This design was run with modified .lib files in place of the original ASAP7 PDK's. Gate delays, capacitances and power were changed (see the excerpt below), so these are not the results of the original ASAP7. The PDK's .lef, .gds and wire RC files are unchanged.

==> src/rtl/dram_arbiter_pkg.sv <==
`default_nettype none
// ============================================================================
// Module      : dram_arbiter_pkg
// Description : Shared CPU package. Holds the PC/ALU select enums used by the
//               core, plus the DRAM arbiter state encoding and requester
//               index constants.
// Ports       : none (package)
// Revision    : 1.0 - initial release
// ============================================================================
package dram_arbiter_pkg;

  typedef enum logic [1:0] {
    PC_SEL_PLUS4  = 2'd0,
    PC_SEL_BRANCH = 2'd1,
    PC_SEL_JUMP   = 2'd2,
    PC_SEL_TRAP   = 2'd3
  } pc_sel_t;

  typedef enum logic [2:0] {
    ALU_SEL_ADD = 3'd0,
    ALU_SEL_SUB = 3'd1,
    ALU_SEL_AND = 3'd2,
    ALU_SEL_OR  = 3'd3,
    ALU_SEL_XOR = 3'd4,
    ALU_SEL_SLT = 3'd5,
    ALU_SEL_SLL = 3'd6,
    ALU_SEL_SRL = 3'd7
  } alu_sel_t;

  // Arbiter ownership states; 2'b11 is unused and recovers to IDLE.
  typedef enum logic [1:0] {
    IDLE   = 2'd0,
    OWN_M0 = 2'd1,
    OWN_M1 = 2'd2
  } arb_state_t;

  localparam int REQ_CPU    = 0;  // bit 0: CPU data port
  localparam int REQ_DMA    = 1;  // bit 1: DMA / loader
  localparam int BEAT_CNT_W = 8;  // holds MAX_BURST up to 255

endpackage
`default_nettype wire

==> src/rtl/dram_arbiter_if.sv <==
`default_nettype none
// ============================================================================
// Module      : dram_arbiter_if
// Description : Requester-side bus of the DRAM arbiter (both requesters).
// Ports       : m_req_i/m_we_i/m_last_i  [1:0] per-requester request, write,
//               last beat; m0/m1 addr, write data, byte enables;
//               m_gnt_o, m_rd_valid_o [1:0]; rd_data_o shared read data.
//               modport master = requesters, modport slave = arbiter.
// Revision    : 1.0 - initial release
// ============================================================================
interface dram_arbiter_if #(
  parameter int XLEN = 32
);
  logic [1:0]      m_req_i;
  logic [1:0]      m_we_i;
  logic [1:0]      m_last_i;
  logic [XLEN-1:0] m0_addr_i;
  logic [XLEN-1:0] m1_addr_i;
  logic [XLEN-1:0] m0_wr_data_i;
  logic [XLEN-1:0] m1_wr_data_i;
  logic [3:0]      m0_byte_en_i;
  logic [3:0]      m1_byte_en_i;
  logic [1:0]      m_gnt_o;
  logic [1:0]      m_rd_valid_o;
  logic [XLEN-1:0] rd_data_o;

  modport master (
    output m_req_i, m_we_i, m_last_i, m0_addr_i, m1_addr_i,
           m0_wr_data_i, m1_wr_data_i, m0_byte_en_i, m1_byte_en_i,
    input  m_gnt_o, m_rd_valid_o, rd_data_o
  );

  modport slave (
    input  m_req_i, m_we_i, m_last_i, m0_addr_i, m1_addr_i,
           m0_wr_data_i, m1_wr_data_i, m0_byte_en_i, m1_byte_en_i,
    output m_gnt_o, m_rd_valid_o, rd_data_o
  );
endinterface
`default_nettype wire

==> src/rtl/dram_arbiter.sv <==
`default_nettype none
// ============================================================================
// Module      : dram_arbiter
// Description : Two-requester round-robin DRAM port arbiter with burst
//               ownership, MAX_BURST fairness cap and tagged read return.
// Ports       : clk_i, rst_n_i (async active-low); bus (dram_arbiter_if
//               slave: requests, grants, read valid/data); dram_rd_addr_o,
//               dram_wr_addr_o, dram_wr_data_o, dram_wr_byte_en_o to DRAM;
//               dram_rd_data_i from DRAM (1-cycle synchronous latency).
// Revision    : 1.0 - initial release
// ============================================================================
module dram_arbiter
  import dram_arbiter_pkg::*;
#(
  parameter int XLEN      = 32,
  parameter int MAX_BURST = 16
) (
  input  logic              clk_i,
  input  logic              rst_n_i,
  dram_arbiter_if.slave     bus,
  output logic [XLEN-1:0]   dram_rd_addr_o,
  output logic [XLEN-1:0]   dram_wr_addr_o,
  output logic [XLEN-1:0]   dram_wr_data_o,
  output logic [3:0]        dram_wr_byte_en_o,
  input  logic [XLEN-1:0]   dram_rd_data_i
);

  localparam logic [BEAT_CNT_W-1:0] BURST_MAX = BEAT_CNT_W'(MAX_BURST);

  arb_state_t            state, state_nxt;
  logic                  rr, rr_nxt;          // index of requester served last
  logic [BEAT_CNT_W-1:0] beat_cnt, beat_cnt_nxt;
  logic [1:0]            rd_tag, rd_tag_nxt;  // which requester a read returns to

  logic [1:0]            gnt;
  logic [1:0]            accept;
  logic                  owner;
  logic                  other;
  logic                  release_own;
  logic [BEAT_CNT_W-1:0] cnt_inc;
  logic [XLEN-1:0]       sel_addr;
  logic [XLEN-1:0]       sel_wdata;
  logic [3:0]            sel_be;

  // Grant is a pure decode of the state register.
  always_comb begin
    gnt = 2'b00;
    case (state)
      OWN_M0:  gnt = 2'b01;
      OWN_M1:  gnt = 2'b10;
      default: gnt = 2'b00;
    endcase
  end

  assign owner  = (state == OWN_M1);
  assign other  = ~owner;
  assign accept = bus.m_req_i & gnt;

  // Beat count including the beat accepted this cycle, saturating. Using the
  // post-accept count lets the grant drop right after the MAX_BURST-th beat.
  assign cnt_inc = (|accept && beat_cnt != BURST_MAX) ? beat_cnt + 1'b1 : beat_cnt;

  always_comb begin
    state_nxt    = state;
    rr_nxt       = rr;
    beat_cnt_nxt = cnt_inc;
    release_own  = 1'b0;
    case (state)
      IDLE: begin
        beat_cnt_nxt = '0;
        if (bus.m_req_i == 2'b11)
          state_nxt = rr ? OWN_M0 : OWN_M1;
        else if (bus.m_req_i[REQ_CPU])
          state_nxt = OWN_M0;
        else if (bus.m_req_i[REQ_DMA])
          state_nxt = OWN_M1;
      end
      OWN_M0, OWN_M1: begin
        release_own = (|accept && bus.m_last_i[owner])
                    || !bus.m_req_i[owner]
                    || (cnt_inc == BURST_MAX && bus.m_req_i[other]);
        if (release_own) begin
          rr_nxt       = owner;
          beat_cnt_nxt = '0;
          // Hand over directly when the other side is waiting.
          if (bus.m_req_i[other])
            state_nxt = owner ? OWN_M0 : OWN_M1;
          else
            state_nxt = IDLE;
        end
      end
      default: begin
        state_nxt    = IDLE;
        beat_cnt_nxt = '0;
      end
    endcase
  end

  assign rd_tag_nxt = accept & ~bus.m_we_i;

  always_ff @(posedge clk_i or negedge rst_n_i) begin
    if (!rst_n_i) begin
      state    <= IDLE;
      rr       <= 1'b1;  // "m1 served last" so m0 wins the first tie
      beat_cnt <= '0;
      rd_tag   <= 2'b00;
    end else begin
      state    <= state_nxt;
      rr       <= rr_nxt;
      beat_cnt <= beat_cnt_nxt;
      rd_tag   <= rd_tag_nxt;
    end
  end

  // DRAM side follows the owner; forced to zero while idle.
  always_comb begin
    sel_addr  = '0;
    sel_wdata = '0;
    sel_be    = 4'b0000;
    if (state == OWN_M0) begin
      sel_addr  = bus.m0_addr_i;
      sel_wdata = bus.m0_wr_data_i;
      sel_be    = bus.m0_byte_en_i;
    end else if (state == OWN_M1) begin
      sel_addr  = bus.m1_addr_i;
      sel_wdata = bus.m1_wr_data_i;
      sel_be    = bus.m1_byte_en_i;
    end
  end

  assign dram_rd_addr_o    = sel_addr;
  assign dram_wr_addr_o    = sel_addr;
  assign dram_wr_data_o    = sel_wdata;
  assign dram_wr_byte_en_o = (|(accept & bus.m_we_i)) ? sel_be : 4'b0000;

  assign bus.m_gnt_o      = gnt;
  assign bus.m_rd_valid_o = rd_tag;
  assign bus.rd_data_o    = (|rd_tag) ? dram_rd_data_i : '0;

endmodule
`default_nettype wire

==> src/flat_wrapper.sv <==
// flat-port wrapper written by rule: the top's interface ports become plain ports
module dram_arbiter_flat import dram_arbiter_pkg::*;
#(
  parameter int XLEN      = 32,
  parameter int MAX_BURST = 16
)
  (clk_i, rst_n_i, dram_rd_addr_o, dram_wr_addr_o, dram_wr_data_o, dram_wr_byte_en_o, dram_rd_data_i, bus_m_req_i, bus_m_we_i, bus_m_last_i, bus_m0_addr_i, bus_m1_addr_i, bus_m0_wr_data_i, bus_m1_wr_data_i, bus_m0_byte_en_i, bus_m1_byte_en_i, bus_m_gnt_o, bus_m_rd_valid_o, bus_rd_data_o);
  dram_arbiter_if #(.XLEN(XLEN)) bus_i ();
  input  logic clk_i;
  input  logic rst_n_i;
  output logic [XLEN-1:0] dram_rd_addr_o;
  output logic [XLEN-1:0] dram_wr_addr_o;
  output logic [XLEN-1:0] dram_wr_data_o;
  output logic [3:0] dram_wr_byte_en_o;
  input  logic [XLEN-1:0] dram_rd_data_i;
  input wire logic [$bits(bus_i.m_req_i)-1:0] bus_m_req_i;
  input wire logic [$bits(bus_i.m_we_i)-1:0] bus_m_we_i;
  input wire logic [$bits(bus_i.m_last_i)-1:0] bus_m_last_i;
  input wire logic [$bits(bus_i.m0_addr_i)-1:0] bus_m0_addr_i;
  input wire logic [$bits(bus_i.m1_addr_i)-1:0] bus_m1_addr_i;
  input wire logic [$bits(bus_i.m0_wr_data_i)-1:0] bus_m0_wr_data_i;
  input wire logic [$bits(bus_i.m1_wr_data_i)-1:0] bus_m1_wr_data_i;
  input wire logic [$bits(bus_i.m0_byte_en_i)-1:0] bus_m0_byte_en_i;
  input wire logic [$bits(bus_i.m1_byte_en_i)-1:0] bus_m1_byte_en_i;
  output wire logic [$bits(bus_i.m_gnt_o)-1:0] bus_m_gnt_o;
  output wire logic [$bits(bus_i.m_rd_valid_o)-1:0] bus_m_rd_valid_o;
  output wire logic [$bits(bus_i.rd_data_o)-1:0] bus_rd_data_o;
  assign bus_i.m_req_i = bus_m_req_i;
  assign bus_i.m_we_i = bus_m_we_i;
  assign bus_i.m_last_i = bus_m_last_i;
  assign bus_i.m0_addr_i = bus_m0_addr_i;
  assign bus_i.m1_addr_i = bus_m1_addr_i;
  assign bus_i.m0_wr_data_i = bus_m0_wr_data_i;
  assign bus_i.m1_wr_data_i = bus_m1_wr_data_i;
  assign bus_i.m0_byte_en_i = bus_m0_byte_en_i;
  assign bus_i.m1_byte_en_i = bus_m1_byte_en_i;
  assign bus_m_gnt_o = bus_i.m_gnt_o;
  assign bus_m_rd_valid_o = bus_i.m_rd_valid_o;
  assign bus_rd_data_o = bus_i.rd_data_o;
  dram_arbiter #(.XLEN(XLEN), .MAX_BURST(MAX_BURST)) u_core (.clk_i(clk_i), .rst_n_i(rst_n_i), .bus(bus_i), .dram_rd_addr_o(dram_rd_addr_o), .dram_wr_addr_o(dram_wr_addr_o), .dram_wr_data_o(dram_wr_data_o), .dram_wr_byte_en_o(dram_wr_byte_en_o), .dram_rd_data_i(dram_rd_data_i));
endmodule
==> config.mk <==
export PLATFORM = asap7
export DESIGN_NAME = dram_arbiter_flat
export DESIGN_NICKNAME = d
export VERILOG_FILES = /design/src/rtl/dram_arbiter_pkg.sv /design/src/rtl/dram_arbiter_if.sv /design/src/rtl/dram_arbiter.sv /design/src/flat_wrapper.sv
export SDC_FILE = /design/constraint.sdc
export NUM_CORES = 1
export LEC_CHECK = 0
export ABC_CLOCK_PERIOD_IN_PS = 250
export BUFFER_PORTS_ARGS = -buffer_cell BUFx2_ASAP7_75t_R
export CAP_MARGIN = 20
export CORE_UTILIZATION = 31
export CORNER = TC
export CTS_CLUSTER_DIAMETER = 50
export DETAILED_ROUTE_END_ITERATION = 12
export PLACE_DENSITY = 0.81
export SLEW_MARGIN = 20
export SYNTH_ARGS = -nofsm -noshare
export SYNTH_HDL_FRONTEND = slang
export SYNTH_SLANG_ARGS = --single-unit
export TC_NLDM_LIB_FILES = /design/modified/asap7sc7p5t_AO_RVT_TT_nldm_211120.lib /design/modified/asap7sc7p5t_INVBUF_RVT_TT_nldm_220122.lib /design/modified/asap7sc7p5t_OA_RVT_TT_nldm_211120.lib /design/modified/asap7sc7p5t_SIMPLE_RVT_TT_nldm_211120.lib /design/modified/asap7sc7p5t_SEQ_RVT_TT_nldm_220123.lib
==> constraint.sdc <==
# times in ps, capacitances in fF
create_clock -name clk_i -period 250 [get_ports clk_i]
set_clock_uncertainty 20 [all_clocks]
set_input_delay 50 -clock clk_i [delete_from_list [all_inputs] [get_ports clk_i]]
set_output_delay 50 -clock clk_i [all_outputs]
set_load 2 [all_outputs]
==> asap7_excerpts/config.mk <==
# From asap7/config.mk (excerpt)
# The design's config.mk overrides what is set with ?=.
export DONT_USE_CELLS          = *x1p*_ASAP7* *xp*_ASAP7*
export DONT_USE_CELLS          += SDF* ICG*
export IO_PLACER_H             ?= M4
export IO_PLACER_V             ?= M5
export MIN_ROUTING_LAYER       ?= M2
export MIN_CLK_ROUTING_LAYER   ?= M4
export MAX_ROUTING_LAYER       ?= M7
==> asap7_excerpts/tech.lef <==
# From asap7/lef/asap7_tech_1x_201209.lef (excerpt)
LAYER M1
  TYPE ROUTING ;
  DIRECTION VERTICAL ;
  PITCH 0.036 ;
  WIDTH 0.018 ;
END M1
LAYER M2
  TYPE ROUTING ;
  DIRECTION HORIZONTAL ;
  WIDTH 0.018 ;
  PITCH 0.045 0.036 ;
END M2
LAYER M3
  TYPE ROUTING ;
  DIRECTION VERTICAL ;
  PITCH 0.036 ;
  WIDTH 0.018 ;
END M3
LAYER M4
  TYPE ROUTING ;
  DIRECTION HORIZONTAL ;
  PITCH 0.048 ;
  WIDTH 0.024 ;
END M4
LAYER M5
  TYPE ROUTING ;
  DIRECTION VERTICAL ;
  PITCH 0.048 ;
  WIDTH 0.024 ;
END M5
LAYER M6
  TYPE ROUTING ;
  DIRECTION HORIZONTAL ;
  PITCH 0.064 ;
  WIDTH 0.032 ;
END M6
LAYER M7
  TYPE ROUTING ;
  DIRECTION VERTICAL ;
  PITCH 0.064 ;
  WIDTH 0.032 ;
  TYPE ROUTING ;
  DIRECTION VERTICAL ;
END M7
# From asap7/lef/asap7sc7p5t_28_R_1x_220121a.lef (excerpt)
SITE asap7sc7p5t
  CLASS CORE ;
  SIZE 0.054 BY 0.270 ;
END asap7sc7p5t
==> asap7_excerpts/setRC.tcl <==
# From asap7/setRC.tcl (excerpt)
# Resistance in kohm and capacitance in fF, per um of wire. Final timing uses extracted values instead.
set_layer_rc -layer M2 -resistance 4.62311E-02 -capacitance 1.84542E-01
set_layer_rc -layer M3 -resistance 3.63251E-02 -capacitance 1.53955E-01
set_layer_rc -layer M4 -resistance 2.03083E-02 -capacitance 1.89434E-01
set_layer_rc -layer M5 -resistance 1.93005E-02 -capacitance 1.71593E-01
set_layer_rc -layer M6 -resistance 1.18619E-02 -capacitance 1.76146E-01
set_layer_rc -layer M7 -resistance 1.25311E-02 -capacitance 1.47030E-01
set_wire_rc -signal -resistance 3.23151E-02 -capacitance 1.73323E-01
set_wire_rc -clock -resistance 5.13971E-02 -capacitance 1.44549E-01
==> asap7_excerpts/modified/cells.lib <==
/* Modified .lib (not the original ASAP7 values) */
/* An excerpt, not the whole library; the values are the modified ones that the flow read. It holds,
   for a selection of cell families, the type with the most instances after synthesis of run 1. It
   also covers part of the worst setup path after synthesis of run 1. Some of that path's arcs have
   their delay table, with only the index points near the path's slews and loads. Where several
   tables fit an arc's edges, the slowest sets its delay; tables that set no delay on this path are
   left out. The other tables are samples, cut to their first index points. Units and nominal
   conditions, the same in each file, are given once. Everything else is left out. */
/* /design/modified/asap7sc7p5t_AO_RVT_TT_nldm_211120.lib (modified) */
library (asap7sc7p5t_AO_RVT_TT_nldm_211120) {
  delay_model : table_lookup;
  capacitive_load_unit (1,ff);
  leakage_power_unit : "1pW";
  time_unit : "1ps";
  voltage_unit : "1V";
  nom_voltage : 0.7;
  lu_table_template (delay_template_7x7_x1) {
    variable_1 : input_net_transition;
    variable_2 : total_output_net_capacitance;
  }
  power_lut_template (power_template_7x7_x1) {
    variable_1 : input_transition_time;
    variable_2 : total_output_net_capacitance;
  }
  cell (AO22x1_ASAP7_75t_R) {
    area : 0.13122;
    leakage_power () {
      value : 224.834;
    }
    pin (Y) {
      direction : output;
      function : "(A1 * A2) + (B1 * B2)";
      max_capacitance : 46.08;
      timing () {
        related_pin : "A1";
        timing_sense : positive_unate;
        timing_type : combinational;
        cell_rise (delay_template_7x7_x1) {
          index_1 ("5, 10");
          index_2 ("0.72, 1.44");
          values ( \
            "11.696, 13.6934", \
            "12.3549, 14.3508" \
          );
        }
      }
      internal_power () {
        related_pin : "B2";
        when : "(!A1 * !A2 * B1)";
        rise_power (power_template_7x7_x1) {
          index_1 ("5, 10, 20");
          index_2 ("0.72, 1.44, 2.88");
          values ( \
            "0.0944116, 0.0982809, 0.101943", \
            "0.0918372, 0.0953116, 0.0990553", \
            "0.0874862, 0.0897731, 0.0932504" \
          );
        }
      }
    }
    pin (A1) {
      direction : input;
      capacitance : 0.47034;
      rise_capacitance : 0.47034;
      fall_capacitance : 0.469647;
    }
    pin (A2) {
      direction : input;
      capacitance : 0.514806;
      rise_capacitance : 0.509366;
      fall_capacitance : 0.514806;
    }
    pin (B1) {
      direction : input;
      capacitance : 0.500134;
      rise_capacitance : 0.500134;
      fall_capacitance : 0.493402;
    }
    pin (B2) {
      direction : input;
      capacitance : 0.533537;
      rise_capacitance : 0.533537;
      fall_capacitance : 0.533281;
    }
  }
}
/* /design/modified/asap7sc7p5t_INVBUF_RVT_TT_nldm_220122.lib (modified) */
library (asap7sc7p5t_INVBUF_RVT_TT_nldm_211120) {
  lu_table_template (delay_template_7x7_x1) {
    variable_1 : input_net_transition;
    variable_2 : total_output_net_capacitance;
  }
  power_lut_template (power_template_7x7_x1) {
    variable_1 : input_transition_time;
    variable_2 : total_output_net_capacitance;
  }
  cell (BUFx2_ASAP7_75t_R) {
    area : 0.0729;
    leakage_power () {
      value : 190.996;
    }
    pin (Y) {
      direction : output;
      function : "A";
      max_capacitance : 92.16;
      timing () {
        related_pin : "A";
        timing_sense : positive_unate;
        timing_type : combinational;
        cell_rise (delay_template_7x7_x1) {
          index_1 ("5, 10, 20");
          index_2 ("1.44, 2.88, 5.76");
          values ( \
            "12.3402, 14.7562, 19.1099", \
            "13.6355, 16.0008, 20.4342", \
            "15.9895, 18.3708, 22.7053" \
          );
        }
      }
      internal_power () {
        related_pin : "A";
        rise_power (power_template_7x7_x1) {
          index_1 ("5, 10, 20");
          index_2 ("1.44, 2.88, 5.76");
          values ( \
            "0.184221, 0.19303, 0.200986", \
            "0.180357, 0.188435, 0.197444", \
            "0.172315, 0.177472, 0.183256" \
          );
        }
      }
    }
    pin (A) {
      direction : input;
      capacitance : 0.571679;
      rise_capacitance : 0.571679;
      fall_capacitance : 0.571626;
    }
  }
  cell (INVx1_ASAP7_75t_R) {
    area : 0.04374;
    leakage_power () {
      value : 82.8773;
    }
    pin (Y) {
      direction : output;
      function : "!A";
      max_capacitance : 46.08;
      timing () {
        related_pin : "A";
        timing_sense : negative_unate;
        timing_type : combinational;
        cell_rise (delay_template_7x7_x1) {
          index_1 ("5, 10");
          index_2 ("0.72, 1.44, 2.88");
          values ( \
            "3.59172, 5.11745, 8.09926", \
            "4.52367, 6.04027, 9.00271" \
          );
        }
      }
    }
    pin (A) {
      direction : input;
      capacitance : 0.694319;
      rise_capacitance : 0.694319;
      fall_capacitance : 0.694005;
    }
  }
}
/* /design/modified/asap7sc7p5t_OA_RVT_TT_nldm_211120.lib (modified) */
library (asap7sc7p5t_OA_RVT_TT_nldm_211120) {
  lu_table_template (delay_template_7x7_x1) {
    variable_1 : input_net_transition;
    variable_2 : total_output_net_capacitance;
  }
  cell (OA21x2_ASAP7_75t_R) {
    area : 0.10206;
    leakage_power () {
      value : 204.495;
    }
    pin (Y) {
      direction : output;
      function : "(A1 * B) + (A2 * B)";
      max_capacitance : 92.16;
      timing () {
        related_pin : "A1";
        timing_sense : positive_unate;
        timing_type : combinational;
        cell_rise (delay_template_7x7_x1) {
          index_1 ("5, 10");
          index_2 ("1.44, 2.88");
          values ( \
            "13.6727, 16.0633", \
            "14.6585, 17.0475" \
          );
        }
      }
    }
    pin (A1) {
      direction : input;
      capacitance : 0.538043;
      rise_capacitance : 0.530731;
      fall_capacitance : 0.538043;
    }
    pin (A2) {
      direction : input;
      capacitance : 0.567344;
      rise_capacitance : 0.566406;
      fall_capacitance : 0.567344;
    }
    pin (B) {
      direction : input;
      capacitance : 0.555474;
      rise_capacitance : 0.555474;
      fall_capacitance : 0.548158;
    }
  }
}
/* /design/modified/asap7sc7p5t_SIMPLE_RVT_TT_nldm_211120.lib (modified) */
library (asap7sc7p5t_SIMPLE_RVT_TT_nldm_211120) {
  lu_table_template (delay_template_7x7_x1) {
    variable_1 : input_net_transition;
    variable_2 : total_output_net_capacitance;
  }
  cell (AND2x2_ASAP7_75t_R) {
    area : 0.08748;
    leakage_power () {
      value : 304.066;
    }
    pin (Y) {
      direction : output;
      function : "(A * B)";
      max_capacitance : 92.16;
    }
    pin (A) {
      direction : input;
      capacitance : 0.502659;
      rise_capacitance : 0.502659;
      fall_capacitance : 0.488907;
    }
    pin (B) {
      direction : input;
      capacitance : 0.547375;
      rise_capacitance : 0.547066;
      fall_capacitance : 0.547375;
    }
  }
  cell (AND4x2_ASAP7_75t_R) {
    area : 0.11664;
    pin (Y) {
      direction : output;
      function : "(A * B * C * D)";
      max_capacitance : 92.16;
      timing () {
        related_pin : "D";
        timing_sense : positive_unate;
        timing_type : combinational;
        cell_rise (delay_template_7x7_x1) {
          index_1 ("5, 10");
          index_2 ("1.44, 2.88");
          values ( \
            "29.0389, 32.8682", \
            "29.8058, 33.6365" \
          );
        }
      }
    }
    pin (A) {
      direction : input;
      capacitance : 0.617866;
      rise_capacitance : 0.616859;
      fall_capacitance : 0.617866;
    }
    pin (B) {
      direction : input;
      capacitance : 0.573201;
      rise_capacitance : 0.573201;
      fall_capacitance : 0.561831;
    }
    pin (C) {
      direction : input;
      capacitance : 0.57063;
      rise_capacitance : 0.57063;
      fall_capacitance : 0.557891;
    }
    pin (D) {
      direction : input;
      capacitance : 0.588449;
      rise_capacitance : 0.588449;
      fall_capacitance : 0.575253;
    }
  }
  cell (NAND2x1_ASAP7_75t_R) {
    area : 0.08748;
    leakage_power () {
      value : 137.766;
    }
    pin (Y) {
      direction : output;
      function : "(!A) + (!B)";
      max_capacitance : 46.08;
      timing () {
        related_pin : "A";
        timing_sense : negative_unate;
        timing_type : combinational;
        cell_rise (delay_template_7x7_x1) {
          index_1 ("5, 10, 20");
          index_2 ("0.72, 1.44, 2.88");
          values ( \
            "8.50922, 10.9399, 15.6807", \
            "9.91585, 12.4263, 17.1513", \
            "12.9156, 15.3787, 20.1622" \
          );
        }
      }
    }
    pin (A) {
      direction : input;
      capacitance : 0.990183;
      rise_capacitance : 0.990183;
      fall_capacitance : 0.953971;
    }
    pin (B) {
      direction : input;
      capacitance : 0.990331;
      rise_capacitance : 0.988843;
      fall_capacitance : 0.990331;
    }
  }
  cell (NOR2x1_ASAP7_75t_R) {
    area : 0.08748;
    leakage_power () {
      value : 96.0135;
    }
    pin (Y) {
      direction : output;
      function : "(!A * !B)";
      max_capacitance : 46.08;
      timing () {
        related_pin : "A";
        timing_sense : negative_unate;
        timing_type : combinational;
        cell_rise (delay_template_7x7_x1) {
          index_1 ("5, 10, 20");
          index_2 ("0.72, 1.44");
          values ( \
            "6.45732, 8.40936", \
            "7.50346, 9.4709", \
            "9.16443, 11.3537" \
          );
        }
      }
    }
    pin (A) {
      direction : input;
      capacitance : 1.34182;
      rise_capacitance : 1.29142;
      fall_capacitance : 1.34182;
    }
    pin (B) {
      direction : input;
      capacitance : 1.36302;
      rise_capacitance : 1.36302;
      fall_capacitance : 1.35971;
    }
  }
  cell (OR3x1_ASAP7_75t_R) {
    area : 0.08748;
    leakage_power () {
      value : 176.828;
    }
    pin (Y) {
      direction : output;
      function : "(A) + (B) + (C)";
      max_capacitance : 46.08;
      timing () {
        related_pin : "B";
        timing_sense : positive_unate;
        timing_type : combinational;
        cell_fall (delay_template_7x7_x1) {
          index_1 ("20, 40");
          index_2 ("2.88, 5.76, 11.52");
          values ( \
            "38.8681, 48.7508, 67.1188", \
            "43.2579, 53.1728, 71.5312" \
          );
        }
      }
    }
    pin (A) {
      direction : input;
      capacitance : 0.816282;
      rise_capacitance : 0.816282;
      fall_capacitance : 0.813389;
    }
    pin (B) {
      direction : input;
      capacitance : 0.763226;
      rise_capacitance : 0.747605;
      fall_capacitance : 0.763226;
    }
    pin (C) {
      direction : input;
      capacitance : 0.76362;
      rise_capacitance : 0.746543;
      fall_capacitance : 0.76362;
    }
  }
  cell (OR3x2_ASAP7_75t_R) {
    area : 0.10206;
    pin (Y) {
      direction : output;
      function : "(A) + (B) + (C)";
      max_capacitance : 92.16;
      timing () {
        related_pin : "C";
        timing_sense : positive_unate;
        timing_type : combinational;
        cell_fall (delay_template_7x7_x1) {
          index_1 ("20, 40");
          index_2 ("2.88, 5.76");
          values ( \
            "40.6548, 47.0188", \
            "44.3803, 50.7293" \
          );
        }
      }
    }
    pin (A) {
      direction : input;
      capacitance : 0.816215;
      rise_capacitance : 0.816215;
      fall_capacitance : 0.815189;
    }
    pin (B) {
      direction : input;
      capacitance : 0.760535;
      rise_capacitance : 0.744843;
      fall_capacitance : 0.760535;
    }
    pin (C) {
      direction : input;
      capacitance : 0.801049;
      rise_capacitance : 0.785075;
      fall_capacitance : 0.801049;
    }
  }
  cell (TIEHIx1_ASAP7_75t_R) {
    area : 0.04374;
    leakage_power () {
      value : 1.15742;
    }
    pin (H) {
      direction : output;
      function : "1";
    }
  }
  cell (XOR2x2_ASAP7_75t_R) {
    area : 0.16038;
    leakage_power () {
      value : 555.164;
    }
    pin (Y) {
      direction : output;
      function : "(A * !B) + (!A * B)";
      max_capacitance : 92.16;
      timing () {
        related_pin : "B";
        timing_sense : negative_unate;
        timing_type : combinational;
        when : "A";
        cell_rise (delay_template_7x7_x1) {
          index_1 ("5, 10, 20");
          index_2 ("1.44, 2.88");
          values ( \
            "20.8221, 23.2479", \
            "21.9359, 24.3619", \
            "24.1532, 26.5789" \
          );
        }
      }
    }
    pin (A) {
      direction : input;
      capacitance : 0.939254;
      rise_capacitance : 0.85593;
      fall_capacitance : 0.939254;
    }
    pin (B) {
      direction : input;
      capacitance : 0.991472;
      rise_capacitance : 0.991472;
      fall_capacitance : 0.983624;
    }
  }
}
/* /design/modified/asap7sc7p5t_SEQ_RVT_TT_nldm_220123.lib (modified) */
library (asap7sc7p5t_SEQ_RVT_TT_nldm_220123) {
  lu_table_template (delay_template_7x7) {
    variable_1 : input_net_transition;
    variable_2 : total_output_net_capacitance;
  }
  power_lut_template (passive_power_template_7x1) {
    variable_1 : input_transition_time;
  }
  cell (DFFASRHQNx1_ASAP7_75t_R) {
    area : 0.37908;
    leakage_power () {
      value : 340.495;
    }
    pin (QN) {
      direction : output;
      function : "IQN";
      max_capacitance : 46.08;
      timing () {
        related_pin : "CLK";
        timing_sense : non_unate;
        timing_type : rising_edge;
        cell_fall (delay_template_7x7) {
          index_1 ("5, 10");
          index_2 ("1.44, 2.88, 5.76, 11.52");
          values ( \
            "36.0425, 41.674, 50.0001, 63.4012", \
            "37.1119, 42.7461, 51.0722, 64.4763" \
          );
        }
      }
    }
    pin (CLK) {
      direction : input;
      capacitance : 0.541592;
      rise_capacitance : 0.541592;
      fall_capacitance : 0.539482;
      internal_power () {
        when : "(!D * !RESETN * !SETN * !QN)";
        rise_power (passive_power_template_7x1) {
          index_1 ("5, 10, 20");
          values ( \
            "0.368479, 0.364469, 0.357735" \
          );
        }
      }
    }
    pin (D) {
      direction : input;
      capacitance : 0.657164;
      rise_capacitance : 0.657164;
      fall_capacitance : 0.653743;
    }
    pin (RESETN) {
      direction : input;
      capacitance : 0.865554;
      rise_capacitance : 0.865554;
      fall_capacitance : 0.862669;
    }
    pin (SETN) {
      direction : input;
      capacitance : 1.26296;
      rise_capacitance : 1.26037;
      fall_capacitance : 1.26296;
    }
    ff (IQN,IQNN) {
      clear : "!SETN";
      clocked_on : "CLK";
      next_state : "!D";
      preset : "!RESETN";
    }
  }
}
The following results are with the modified .lib, not the original.
; Word-level counts from Yosys, hierarchy flattened
; Index checks and enable logic that the tools add are counted.
[word_totals]
mem_count = 0
output_inout_bits = 136
ram_bits = 0
mem_bits_ro = 0
latchBits = 0
ff_bits = 13
inputBits = 176
[op_classes]
reduce_logical = 13
div = 0
n_eq_ne = 7
add_sub_neg = 1
n_mul = 0
mux = 26
order_cmp = 2
shifts = 0
bitwise = 5
[op_table]
columns = op, count
row1 = 2-to-1 mux 32 bit, 5
row2 = 2-to-1 mux 8 bit, 3
row3 = 2-to-1 mux 2 bit, 7
row4 = 2-to-1 mux 4 bit, 3
row5 = adder 8 x 1 -> 8 bit (second input constant), 1
row6 = == test 8 x 5 -> 1 bit (second input constant), 1
row7 = != test 8 x 5 -> 1 bit (second input constant), 1
row8 = one-hot mux 2 bit (2 select lines), 2
row9 = OR reduction 2 bit, 4
row10 = AND 2 bit, 3
row11 = 2-to-1 mux 1 bit, 6
row12 = == test 2 bit (second input constant), 2
row13 = less-than comparator 1 x 2 -> 1 bit (second input constant), 2
row14 = != test 4 x 3 -> 1 bit (second input constant), 1
row15 = AND reduction 2 bit, 2
row16 = logical AND 1 bit, 3
row17 = == test 2 x 1 -> 1 bit (second input constant), 1
row18 = logical NOT 2 bit, 1
row19 = logical OR 1 bit, 2
row20 = != test 2 x 1 -> 1 bit (second input constant), 1
row21 = inverter 2 bit, 1
row22 = logical NOT 1 bit, 1
row23 = inverter 1 bit, 1

; Logic depth before layout (Yosys ltp)
; Gate-level depths: netlist of run 1.
[logic_depth]
word_depth = 11
mapped_depth = 7
mapped_depth_nobuf = 6

; Worst setup path after synthesis of run 1
; No wires, ideal clock.
[synth_timing]
path_type = register to register
startpoint = reg u_core.beat_cnt[1]
endpoint = reg u_core.beat_cnt[6]
synth_period_minus_slack_ps = 251.1
arrival_time_ps = 218.8
path_slack_ps = -1.1
stages_incl_launch_ff = 6
t_required_ps = 217.7
setup_ps = 12.3
cell_sequence = DFFASRHQNx1 > OR3x1 > OR3x2 > OR4x1 > XOR2x2 > AND4x2
[synth_between]
elab_chain_len = 8
word_cells_on_any_way = 9
cone_classes = 1 x add/sub / 2 x eq/ne / 3 x mux / 3 x reduce/logical
[synth_rtl]
columns = element, line
row1 = "start, declared", dram_arbiter.sv:32  ; logic [BEAT_CNT_W-1:0] beat_cnt, beat_cnt_nxt;
row2 = "start signal, assigned", dram_arbiter.sv:110  ; beat_cnt <= beat_cnt_nxt;
row3 = branches (longest 2 deep; another with adder 8 x 1 -> 8 bit), --
row4 = 2-to-1 mux 8 bit (*), dram_arbiter.sv:61  ; assign cnt_inc = (|accept && beat_cnt != BURST_MAX) ? beat_cnt + 1'b1 : beat_cnt;
row5 = == test 8 x 5 -> 1 bit, dram_arbiter.sv:81  ; || (cnt_inc == BURST_MAX && bus.m_req_i[other]);
row6 = logical AND 1 bit, dram_arbiter.sv:81
row7 = logical OR 1 bit, dram_arbiter.sv:81
row8 = 2-to-1 mux 8 bit (*), dram_arbiter.sv:82  ; if (release_own) begin
row9 = 2-to-1 mux 8 bit (*), dram_arbiter.sv:68  ; case (state)
row10 = named net u_core.beat_cnt_nxt[6], dram_arbiter.sv:32
; Mark *: on every way through the listed nets, which the timed path passes.
; A chain may end at the register's enable or synchronous reset.

; Final worst setup path of run 1
[layout_timing]
startpoint = reg u_core.state[1]
endpoint = out dram_wr_byte_en_o[3]
[layout_between]
elab_chain_len = 6
word_cells_on_any_way = 9
cone_classes = 2 x eq/ne / 4 x mux / 2 x bitwise / 1 x reduce/logical
[layout_rtl]
columns = element, line
row1 = "start, declared", dram_arbiter.sv:30  ; arb_state_t state, state_nxt;
row2 = "start signal, assigned", dram_arbiter.sv:108  ; state <= state_nxt;
row3 = == test 2 bit or == test 2 x 1 -> 1 bit (tied branches), "dram_arbiter.sv:48, dram_arbiter.sv:124, dram_arbiter.sv:120"
row4 = one-hot mux 2 bit (2 select lines), dram_arbiter.sv:48  ; case (state)
row5 = AND 2 bit, dram_arbiter.sv:57  ; assign accept = bus.m_req_i & gnt;
row6 = AND 2 bit, dram_arbiter.sv:134  ; assign dram_wr_byte_en_o = (|(accept & bus.m_we_i)) ? sel_be : 4'b0000;
row7 = OR reduction 2 bit, dram_arbiter.sv:134
row8 = 2-to-1 mux 4 bit (*), dram_arbiter.sv:134
row9 = "end, declared", flat_wrapper.sv:14  ; output logic [3:0] dram_wr_byte_en_o;
; Every way passes the cells marked *; elsewhere a longest branch is shown, timed or not.

; The excerpt's cells in the synthesized netlist of run 1
[synth_cell_usage]
columns = cell_type, count, area_um2
row1 = AO22x1, 68, 8.923
row2 = BUFx2, 50, 3.645
row3 = AND2x2, 41, 3.587
row4 = DFFASRHQNx1, 13, 4.928
row5 = INVx1, 8, 0.350
row6 = OA21x2, 6, 0.612
row7 = AND4x2, 5, 0.583
row8 = NAND2x1, 4, 0.350
row9 = OR3x1, 4, 0.350
row10 = XOR2x2, 3, 0.481
row11 = NOR2x1, 2, 0.175
row12 = OR3x2, 1, 0.102
row13 = TIEHIx1, 1, 0.044
row14 = types not in the excerpt (17), 42, 4.768
row15 = total, 248, 28.898

; Slew, load and delay along the worst setup path after synthesis of run 1
; No wires, ideal clock.
[synth_launch]
path_type = register to register
launch_clock_arrival_ps = 0.0
[synth_arcs]
columns = cell_type, arc, edges, input_transition_ps, fanout, load_cap_fF, cell_delay_ps
row1 = DFFASRHQNx1, CLK to QN, rise to fall, 0.0, 4, 3.32, 41.9
row2 = OR3x1, B to Y, fall to fall, 25.4, 3, 2.92, 40.2
row3 = OR3x2, C to Y, fall to fall, 25.4, 5, 4.07, 44.3
row4 = OR4x1, D to Y, fall to fall, 22.6, 2, 1.55, 42.8
row5 = XOR2x2, B to Y, fall to rise, 19.2, 1, 0.59, 22.5
row6 = AND4x2, D to Y, rise to rise, 5.8, 1, 0.66, 27.1
[synth_path_end]
arrival_time_ps = 218.8
t_required_ps = 217.7
path_slack_ps = -1.1

The following results are with the modified .lib, not the original.
==> results of run 1 <==
==> final cells by class <==
| type | instances | area (µm²) |
|---|---|---|
| Fill cell | 454 | 37.7 |
| Multi-Input combinational cell | 172 | 19.7 |
| Tie cell | 13 | 0.569 |
| Inverter | 9 | 0.408 |
| Tap cell | 70 | 2.04 |
| Timing Repair Buffer | 336 | 25.2 |
| Clock buffer | 4 | 0.292 |
| Sequential cell | 13 | 4.93 |
==> path summary, 6_finish.rpt <==
| kind | to | slack (ps) | depth (start not counted) |
|---|---|---|---|
| max | dram_wr_byte_en_o[3] | 7 | 6 |
| min | u_core.beat_cnt[4]$_DFF_PN0_ | 6 | 1 |
| max reg2reg | u_core.beat_cnt[6]$_DFF_PN0_ | 10 | 5 |
| min reg2reg | u_core.rr$_DFFE_PN1P_ | 30 | 2 |
| max in group asynchronous | u_core.rr$_DFFE_PN1P_ | 180 | 1 |
| min in group clk_i | u_core.bus.m_rd_valid_o[0]$_DFF_PN0_ | 14 | 3 |
==> per-stage QoR <==
stage	util [%]	setup WS, ps	total power (µW)
final	58.5	6.75	1020
after CTS	58.3	5.01	1010
after detailed placement	57.6	2.18	959
after floorplan	-	0.847	649
after global placement	57.6	3.60	954
after global routing	58.5	0.521	1060
==> power by group <==
part           internal (µW)  switching (µW)  total [µW]
Clock                   17.4            22.2        39.5
Sequential              73.1            7.35        80.4
Combinational            443             455         898
Total                    533             484        1020
==> synthesized netlist by cell type (all sizes together), types with 3 or more instances <==
cell | n | area, µm²
OA211 | 5 | 0.583
DFFASRHQN | 13 | 4.93
OR3 | 5 | 0.452
BUF | 53 | 3.91
XOR2 | 3 | 0.481
INV | 9 | 0.408
OAI21 | 5 | 0.583
OA21 | 6 | 0.612
AND2 | 41 | 3.59
NAND2 | 4 | 0.350
AO21 | 3 | 0.262
AO22 | 68 | 8.92
AND4 | 8 | 0.889
AND3 | 10 | 0.875
==> kinds of logic (layout without fill, tap and decap cells) <==
family                    Yosys count  after routing  share of synthesized area (%)
AOI/OAI and AO/OA                  92             92                           41.3
xor gates and xnor gates            4              4                           2.22
buffers and inverters              62            349                           14.9
DFF                                13             13                           17.1
other                               1             13                          0.151
and+or+nand+nor                    76             76                           24.3
==> routing by layer <==
layer	vias up	GRT usage [%]	wire length, µm	part of all wire (%)
M1	1474	-	-	-
M2	1849	21.1	417	31
M3	451	19.8	509	37
M4	135	11.1	314	23
M5	0	5.17	122	8.9
M6	0	0	0	0
M7	-	0	0	0
==> worst max-delay path: cells and delay by family, from the launching register on <==
family,cells,cell delay [ps]
DFF,1,43
buffers and inverters,3,49
and+or+nand+nor,2,35
AOI/OAI and AO/OA,1,14
==> what timing repair did <==
| item | 4_1_cts | 5_1_grt |
|---|---|---|
| gates resized for setup | 2 | 0 |
| setup endpoints to repair | 86 | 34 |
| pin swaps | 0 | 1 |
| hold endpoints to repair | 0 | 0 |
| setup buffers | 2 | 2 |
==> placed cells by master, fill, tap and decap left out, drive strengths merged <==
| cell type | Yosys | layout |
|---|---|---|
| AND2 | 41 | 41 |
| AND3 | 10 | 10 |
| AND4 | 8 | 8 |
| AO21 | 3 | 3 |
| AO211 | 1 | 1 |
| AO22 | 68 | 68 |
| AO221 | 1 | 1 |
| AOI211 | 1 | 1 |
| AOI221 | 1 | 1 |
| BUF | 53 | 340 |
| DFFASRHQN | 13 | 13 |
| INV | 9 | 9 |
| NAND2 | 4 | 4 |
| NAND3 | 1 | 1 |
| NOR2 | 2 | 2 |
| NOR3 | 1 | 1 |
| OA21 | 6 | 6 |
| OA211 | 5 | 5 |
| OA31 | 1 | 1 |
| OAI21 | 5 | 5 |
| OR2 | 2 | 2 |
| OR3 | 5 | 5 |
| OR4 | 2 | 2 |
| TIEHI | 1 | 13 |
| XNOR2 | 1 | 1 |
| XOR2 | 3 | 3 |
==> state kept, by name, indices dropped and copies added, names as in the netlist <==
register                 cells
u_core.rr                    1
u_core.bus.m_rd_valid_o      2
u_core.beat_cnt              8
u_core.state                 2
==> out/results.md, run 1 <==
• **cell count after placement** 609
• **number of non-filler instances in the completed layout** 617
• **post-synth cell types** 30
• **detailed placement HPWL** 1220 µm
• **total CTS buffers** 3
• **crit path from** u_core.state[1]$_DFFE_PN0P_
• **drt wl/cell** 2.21 µm
• **Post-Layout Inst Area** 53.2 µm²
• **Max FO, Critical Path** 8
• **antenna diode count** 0
• **maximum buffer depth of the clock tree** 2
• **total via count in the routed design** 3,909
• **vias in the first global route** 3,804
• **crit-path cells** BUFx3, AND2x4, BUFx6f, AO22x1, AND2x2, BUFx2
• **total wirelength of the detailed-routed design** 1360 µm
• **H-tree depth** 1
• **horizontal extent of the die** 11.7 µm
• **standard cell area after detailed placement** 52.4 µm²
• **Worst R2R Start** u_core.beat_cnt[2]$_DFF_PN0_
• **Worst Tran Pin Value** 49.6 ps
• **worst slack on hold paths** 5.71 ps
• **Via-to-Cell Ratio** 6.34
• **floorplan row count** 35
• **mean instance size in the synthesized netlist** 0.117 µm²
• **cell area after synthesis** 28.9 µm²
• **Gate Count Post-Synth** 248
• **count of antenna-violating nets left after detailed routing** 0
• **grt ovf** 0
• **post-synthesis sequential area ratio** 17.1%
• **wire length of the first global-routing pass** 1990 µm
• **CTS tree** built
• **Buffers on Ports** 311
• **data arrival time of the critical path** 173 ps
• **effective utilization at floorplan** 31.8%
• **pin count of the biggest net entering global routing** 33
• **clock tree sinks** 13
• **Power Density** 19,100 nW/µm²
• **Final Max Slew Viols** 0
• **worst path required time** 180 ps
• **result of the run** finished, final reports clean
• **final layout net count** 724
• **weighted congestion reported at the end of routability-driven placement** 0.605
• **number of iterations in the first detailed-routing pass** 3
• **static leakage** 0.0773 µW
• **Maximum Capacitance Violations** 0
• **Initial DRC Count** 58
• **Total Negative Setup Slacks** 0 ps
• **Final setup viols** 0
• **share of final-layout standard cells stronger than drive strength 1** 74.4%
• **Async S/R FF share, synth** 100%
• **I/O pin cnt** 312
• **HP Class** in2async
• **Core Box Area** 90.8 µm²
• **Total Die Area** 136 µm²
• **maximum single-stage delay on the critical path** 43 ps
• **CTS clock-pin slew for the worst setup and hold paths** 19 ps
• **Tot GR Track Use** 11.5%
• **fin crit period** 243 ps
• **count of endpoints failing hold in the final timing report** 0
• **Slowest-stage cell, CP** DFFASRHQNx1
• **DRC** 0
• **Syn-to-layout area delta** 84.0%
• **vertical die dimension** 11.7 µm
• **share of the clock period used by the worst path** 97.3%
• **main flop type after synthesis** DFFASRHQNx1
• **root buffer selected by CTS** BUFx2
• **endpoint type of the worst setup path** primary output
• **Max transition margin** 84.5%
• **crit start category** flip-flop
• **Synth Register Bits** 13
• **CP Class** reg2out
• **synth warn** 1
• **worst-case vdd ir drop** 6.42 mV
• **peak clock frequency supported by timing** 4110 MHz
• **setup repair after global routing missed its margin** false
• **hold buffer count at cts** 0
• **Skew-Pair Late Insertion Delay** 31 ps
No activity file was read; power rests on OpenSTA's default activity.
==> run 2, diff against run 1 <==
--- a/config.mk
+++ b/config.mk
@@ -5,14 +5,14 @@
 export SDC_FILE = /design/constraint.sdc
 export NUM_CORES = 1
 export LEC_CHECK = 0
-export ABC_CLOCK_PERIOD_IN_PS = 250
+export ABC_CLOCK_PERIOD_IN_PS = 260
 export BUFFER_PORTS_ARGS = -buffer_cell BUFx2_ASAP7_75t_R
 export CAP_MARGIN = 20
-export CORE_UTILIZATION = 31
+export CORE_UTILIZATION = 34
 export CORNER = TC
 export CTS_CLUSTER_DIAMETER = 50
 export DETAILED_ROUTE_END_ITERATION = 12
-export PLACE_DENSITY = 0.81
+export PLACE_DENSITY = 0.84
 export SLEW_MARGIN = 20
 export SYNTH_ARGS = -nofsm -noshare
 export SYNTH_HDL_FRONTEND = slang
==> constraint.sdc (replaced) <==
# times in ps, capacitances in fF
create_clock -name clk_i -period 260 [get_ports clk_i]
set_clock_uncertainty 20 [all_clocks]
set_input_delay 52 -clock clk_i [delete_from_list [all_inputs] [get_ports clk_i]]
set_output_delay 52 -clock clk_i [all_outputs]
set_load 2 [all_outputs]
The following results are with the modified .lib, not the original.
==> out/results.md, run 2 (same netlist as run 1, synthesis figures left out) <==
• **result of the run** finished, final reports clean
• **count of antenna-violating nets left after detailed routing** 0
• **fin crit period** 251 ps
• **endpoint type of the worst setup path** primary output
• **Tot GR Track Use** 12.5%
• **maximum buffer depth of the clock tree** 2
• **Final Max Slew Viols** 0
• **Max FO, Critical Path** 26
• **total via count in the routed design** 3,857
• **area of combinational cells with multiple inputs** 19.7 µm²
• **weighted congestion reported at the end of routability-driven placement** 0.608
• **CTS tree** built
• **Final setup viols** 0
• **number of iterations in the first detailed-routing pass** 4
• **root buffer selected by CTS** BUFx2
• **grt ovf** 0
• **capture point of the worst reg-to-reg path** u_core.beat_cnt[6]$_DFF_PN0_
• **CP Class** reg2out
• **Via-to-Cell Ratio** 6.40
• **H-tree depth** 1
• **HP Class** in2async
• **floorplan row count** 33
• **vias in the first global route** 3,837
• **horizontal extent of the die** 11.2 µm
• **family with the most delay on the worst path** buffers and inverters
• **most frequent cells in the layout** BUFx2, AO22x1, AND2x2
• **antenna diode count** 0
• **setup repair after global routing missed its margin** false
• **Power Density** 18,200 nW/µm²
• **maximum single-stage delay on the critical path** 48 ps
• **worst path required time** 188 ps
• **Worst Tran Pin Value** 51.6 ps
• **total CTS buffers** 3
• **hold buffer count at cts** 0
• **design internal power** 489 µW
• **register area** 4.93 µm²
• **wire length of the first global-routing pass** 1980 µm
• **count of fill cells added during filler insertion** 429
• **share of final-layout standard cells stronger than drive strength 1** 73.9%
• **DRC** 0
• **final layout net count** 714
• **most frequent standard cell in the layout excluding fill and tap cells** BUFx2
• **static leakage** 0.0748 µW
• **net switching power** 459 µW
• **Worst R2R Start** u_core.beat_cnt[1]$_DFF_PN0_
• **count of endpoints failing hold in the final timing report** 0
• **Max transition margin** 83.9%
• **crit path buf inv count** 3
• **switching power share of the total** 48.4%
• **total power consumption of the routed design** 948 µW
• **max FFs per register** 8
• **crit start category** flip-flop
• **I/O pin cnt** 312
• **relative contribution of sequential cells to total power** 8.5%
• **effective utilization at floorplan** 35.3%
• **CTS clock-pin slew for the worst setup and hold paths** 19 ps
• **clock tree sinks** 13
• **part of the total power dissipated in combinational logic** 87.5%
• **pin count of the biggest net entering global routing** 34
• **Maximum Capacitance Violations** 0
• **Syn-to-layout area delta** 80.2%
• **largest reg by FF count** u_core.beat_cnt
• **minimum setup slack among reg-to-reg paths** 15 ps
• **Initial DRC Count** 50
• **depth of the worst register-to-register path** 5
• **total wirelength of the detailed-routed design** 1370 µm
• **vertical die dimension** 11.2 µm
• **detailed placement HPWL** 1230 µm
• **Total Negative Setup Slacks** 0 ps
• **crit-path cells** INVx2, AND2x4, BUFx6f, AO22x1, BUFx2
• **Skew-Pair Late Insertion Delay** 31 ps
• **peak clock frequency supported by timing** 3980 MHz
• **Slowest-stage cell, CP** DFFASRHQNx1
• **data arrival time of the critical path** 179 ps
• **share of the clock period used by the worst path** 96.6%
• **drt wl/cell** 2.27 µm
• **Clock Power Share** 4.0%
• **Total Die Area** 126 µm²
• **Buffers on Ports** 311
• **Core Box Area** 81.8 µm²
• **worst-case vdd ir drop** 5.62 mV
run 2: changes by cell type in the layout (fill, tap and decap cells not counted), sizes merged:
cell and delta:
BUF -10
run 2: worst register-to-register path: stages (launching register included):
cell and delay [ps]:
DFFASRHQNx1 46, OR3x1 36, OR3x2 38, OR4x1 43
XOR2x2 23, AND4x2 28
run 2: layer usage:
| layer | GRT usage, % | up-vias | share of wire (%) | routed length (µm) |
|---|---|---|---|---|
| M1 | - | 1454 | - | - |
| M2 | 22.9 | 1875 | 29 | 402 |
| M3 | 23.8 | 402 | 41 | 563 |
| M4 | 9.97 | 126 | 21 | 283 |
| M5 | 5.16 | 0 | 8.6 | 117 |
| M6 | 0 | 0 | 0 | 0 |
| M7 | 0 | - | 0 | 0 |
run 2: area by class of cell:
| cell class | count | area share, % |
|---|---|---|
| Timing Repair Buffer | 326 | 46.5 |
| Multi-Input combinational cell | 172 | 37.9 |
| Sequential cell | 13 | 9.47 |
| Tap cell | 66 | 3.70 |
| Tie cell | 13 | 1.09 |
| Inverter | 9 | 0.784 |
| Clock buffer | 4 | 0.560 |
run 2: timing repair:
action,4_1_cts,5_1_grt
pin swaps,0,0
setup endpoints to repair,85,86
setup buffers,2,0
gates resized for setup,0,2
run 2: stage by stage:
stage | util, % | hold slack [ps] | std cells | worst slack [ps] | instance area (µm²)
finish | 63.7 | 7.26 | 603 | 8.71 | 52.1
global route | 63.7 | 7.16 | 603 | 2.57 | 52.1
CTS | 63.5 | 7.06 | 603 | 0.668 | 51.9
detailed placement | 62.9 | 30.0 | 597 | 11.5 | 51.5
global placement | 62.9 | 29.7 | 597 | 13.0 | 51.5
floorplan | - | 15.5 | 260 | 8.93 | 29.4
run 2: power by group through the flow:
stage	combinational, µW	sequential, µW	clock (µW)
6_report	829	80.5	38.2
5_1_grt	863	81.3	40.3
4_1_cts	828	79.6	38.5
3_5_place_dp	818	83.1	0
3_3_place_gp	814	82.6	0
2_1_floorplan	547	77.1	0
run 2: worst max-delay path by stage:
stage | start | end | slack, ps | cells after the start
floorplan | u_core.beat_cnt[1]$_DFF_PN0_ | u_core.beat_cnt[6]$_DFF_PN0_ | 9 | 5
global placement | bus_m_req_i[1] | u_core.beat_cnt[6]$_DFF_PN0_ | 13 | 7
detailed placement | bus_m_req_i[1] | u_core.beat_cnt[6]$_DFF_PN0_ | 11 | 7
CTS | u_core.state[0]$_DFFE_PN0P_ | dram_wr_data_o[21] | 0.7 | 5
global route | u_core.state[0]$_DFFE_PN0P_ | dram_wr_data_o[21] | 3 | 5
finish | u_core.state[0]$_DFFE_PN0P_ | dram_wr_addr_o[30] | 9 | 5
==> run 3, diff against run 2 <==
--- a/config.mk
+++ b/config.mk
@@ -5,14 +5,14 @@
 export SDC_FILE = /design/constraint.sdc
 export NUM_CORES = 1
 export LEC_CHECK = 0
-export ABC_CLOCK_PERIOD_IN_PS = 260
+export ABC_CLOCK_PERIOD_IN_PS = 210
 export BUFFER_PORTS_ARGS = -buffer_cell BUFx2_ASAP7_75t_R
 export CAP_MARGIN = 20
-export CORE_UTILIZATION = 34
+export CORE_UTILIZATION = 31
 export CORNER = TC
 export CTS_CLUSTER_DIAMETER = 50
 export DETAILED_ROUTE_END_ITERATION = 12
-export PLACE_DENSITY = 0.84
+export PLACE_DENSITY = 0.81
 export SLEW_MARGIN = 20
 export SYNTH_ARGS = -nofsm -noshare
 export SYNTH_HDL_FRONTEND = slang
==> constraint.sdc (replaced) <==
# times in ps, capacitances in fF
create_clock -name clk_i -period 210 [get_ports clk_i]
set_clock_uncertainty 20 [all_clocks]
set_input_delay 42 -clock clk_i [delete_from_list [all_inputs] [get_ports clk_i]]
set_output_delay 42 -clock clk_i [all_outputs]
set_load 2 [all_outputs]
The following results are with the modified .lib, not the original.
==> out/results.md, run 3 (same netlist as run 1, synthesis figures left out) <==
• **H-tree depth** 1
• **peak clock frequency supported by timing** 4290 MHz
• **Total Die Area** 136 µm²
• **count of antenna-violating nets left after detailed routing** 0
• **I/O pin cnt** 312
• **clock tree sinks** 13
• **depth of the worst register-to-register path** 7
• **net switching power** 685 µW
• **CTS tree** built
• **Worst Tran Pin Value** 51.5 ps
• **total CTS buffers** 3
• **HP Class** in2reg
• **maximum buffer depth of the clock tree** 2
• **Total Negative Setup Slacks** -2181 ps
• **drt wl/cell** 2.49 µm
• **grt ovf** 0
• **antenna diode count** 0
• **minimum setup slack among reg-to-reg paths** -21 ps
• **DRC** 0
• **effective utilization at floorplan** 31.8%
• **Maximum Capacitance Violations** 0
• **vias in the first global route** 4,190
• **vertical die dimension** 11.7 µm
• **design internal power** 1000 µW
• **part of the total power dissipated in combinational logic** 91.5%
• **detailed placement HPWL** 1230 µm
• **count of fill cells added during filler insertion** 411
• **Final Max Slew Viols** 0
• **endpoint type of the worst setup path** primary output
• **Max transition margin** 83.9%
• **total wirelength of the detailed-routed design** 1610 µm
• **Via-to-Cell Ratio** 6.46
• **violated checks** negative setup slack
• **wire length of the first global-routing pass** 2220 µm
• **horizontal extent of the die** 11.7 µm
• **Syn-to-layout area delta** 116%
• **number of iterations in the first detailed-routing pass** 3
• **Final setup viols** 112
• **largest reg by FF count** u_core.beat_cnt
• **endpoint of the most critical setup path** dram_wr_byte_en_o[2]
• **worst path required time** 148 ps
• **cell count after placement** 619
• **total via count in the routed design** 4,170
• **data arrival time of the critical path** 171 ps
• **relative contribution of sequential cells to total power** 5.7%
• **Clock Power Share** 2.8%
• **result of the run** finished with violations
• **number of non-filler instances in the completed layout** 646
• **fin crit period** 233 ps
• **max FFs per register** 8
• **setup repair after global routing missed its margin** true
• **Initial DRC Count** 33
• **most frequent cells in the layout** BUFx2, BUFx3, BUFx6f
• **Power Density** 27,000 nW/µm²
• **CP Class** reg2out
• **Worst R2R Start** u_core.state[0]$_DFFE_PN0P_
• **share of the clock period used by the worst path** 111%
• **final layout net count** 753
• **Tot GR Track Use** 12.9%
• **capture point of the worst reg-to-reg path** u_core.beat_cnt[5]$_DFF_PN0_
• **Max FO, Critical Path** 5
• **count of endpoints failing hold in the final timing report** 0
• **Skew-Pair Late Insertion Delay** 31 ps
• **share of final-layout standard cells stronger than drive strength 1** 84.2%
• **most frequent standard cell in the layout excluding fill and tap cells** BUFx2
• **switching power share of the total** 40.6%
• **minimum setup slack in the final design** -23.1 ps
• **CTS clock-pin slew for the worst setup and hold paths** 20 ps
• **weighted congestion reported at the end of routability-driven placement** 0.606
• **root buffer selected by CTS** BUFx2
• **floorplan row count** 35
• **pin count of the biggest net entering global routing** 40
• **crit start category** flip-flop
• **crit path from** u_core.state[1]$_DFFE_PN0P_
• **static leakage** 0.110 µW
• **Buffers on Ports** 311
• **Core Box Area** 90.8 µm²
• **worst-case vdd ir drop** 12.3 mV
[run 3: metrics by stage]
step	power, µW	hold WS (ps)	setup slack [ps]	area, µm²	utilization [%]
2_1_floorplan	773	5.47	-34.1	29.4	-
3_3_place_gp	1140	28.9	-18.9	53.2	58.6
3_5_place_dp	1150	29.1	-20.1	53.2	58.6
4_1_cts	1530	6.06	-20.1	59.4	65.4
5_1_grt	1740	6.44	-27.1	62.4	68.7
6_report	1690	5.98	-23.1	62.4	68.7
[run 3: layout make-up]
cell class,instances,area (µm²),area share (%)
clock buffer,4,0.292,0.467
multi-input combinational,174,20.9,33.4
inverter,9,0.408,0.654
sequential,13,4.93,7.90
timing repair buffer,363,33.3,53.4
tap,70,2.04,3.27
tie,13,0.569,0.911
[run 3: what timing repair did]
action                                 in CTS  in global routing
cloned                                      7                  2
hold buffers                                1                  0
pin swaps                                  23                 27
setup buffers                              12                  2
resized for setup                         157                 82
setup endpoints to repair                 144                144
endpoints found under the hold margin      12                  0
[run 3: worst max-delay path, stage by stage (launching register included)]
cell         delay [ps]
DFFASRHQNx1          43
BUFx3                18
AND2x4               21
BUFx6f               15
AO22x1               13
AND2x2               14
BUFx3                13
[run 3: worst min path at each step]
stage	from	depth (start not counted)	slack, ps	endpoint
floorplan	rst_n_i	0	5	u_core.rr$_DFFE_PN1P_
global placement	u_core.rr$_DFFE_PN1P_	2	29	u_core.rr$_DFFE_PN1P_
detailed placement	u_core.rr$_DFFE_PN1P_	2	29	u_core.rr$_DFFE_PN1P_
CTS	bus_m_we_i[0]	3	6	u_core.bus.m_rd_valid_o[0]$_DFF_PN0_
global route	bus_m_we_i[0]	3	6	u_core.bus.m_rd_valid_o[0]$_DFF_PN0_
finish	bus_m_we_i[0]	3	6	u_core.bus.m_rd_valid_o[0]$_DFF_PN0_
[run 3: power groups by stage]
stage	registers, µW	logic, µW	clock network [µW]
after floorplan	95.5	678	0
after global placement	99.3	1040	0
after detailed placement	99.6	1050	0
after CTS	96.4	1380	47.0
after global routing	97.2	1590	48.6
final	96.5	1540	47.1
[run 3: metal layers]
layer / up-vias / routed length, µm / global-route usage [%]
M1: 1534 / - / -
M2: 2014 / 447 / 21.9
M3: 495 / 707 / 26.4
M4: 125 / 326 / 10.6
M5: 2 / 124 / 4.53
M6: 0 / 0 / 0
M7: - / 0 / 0
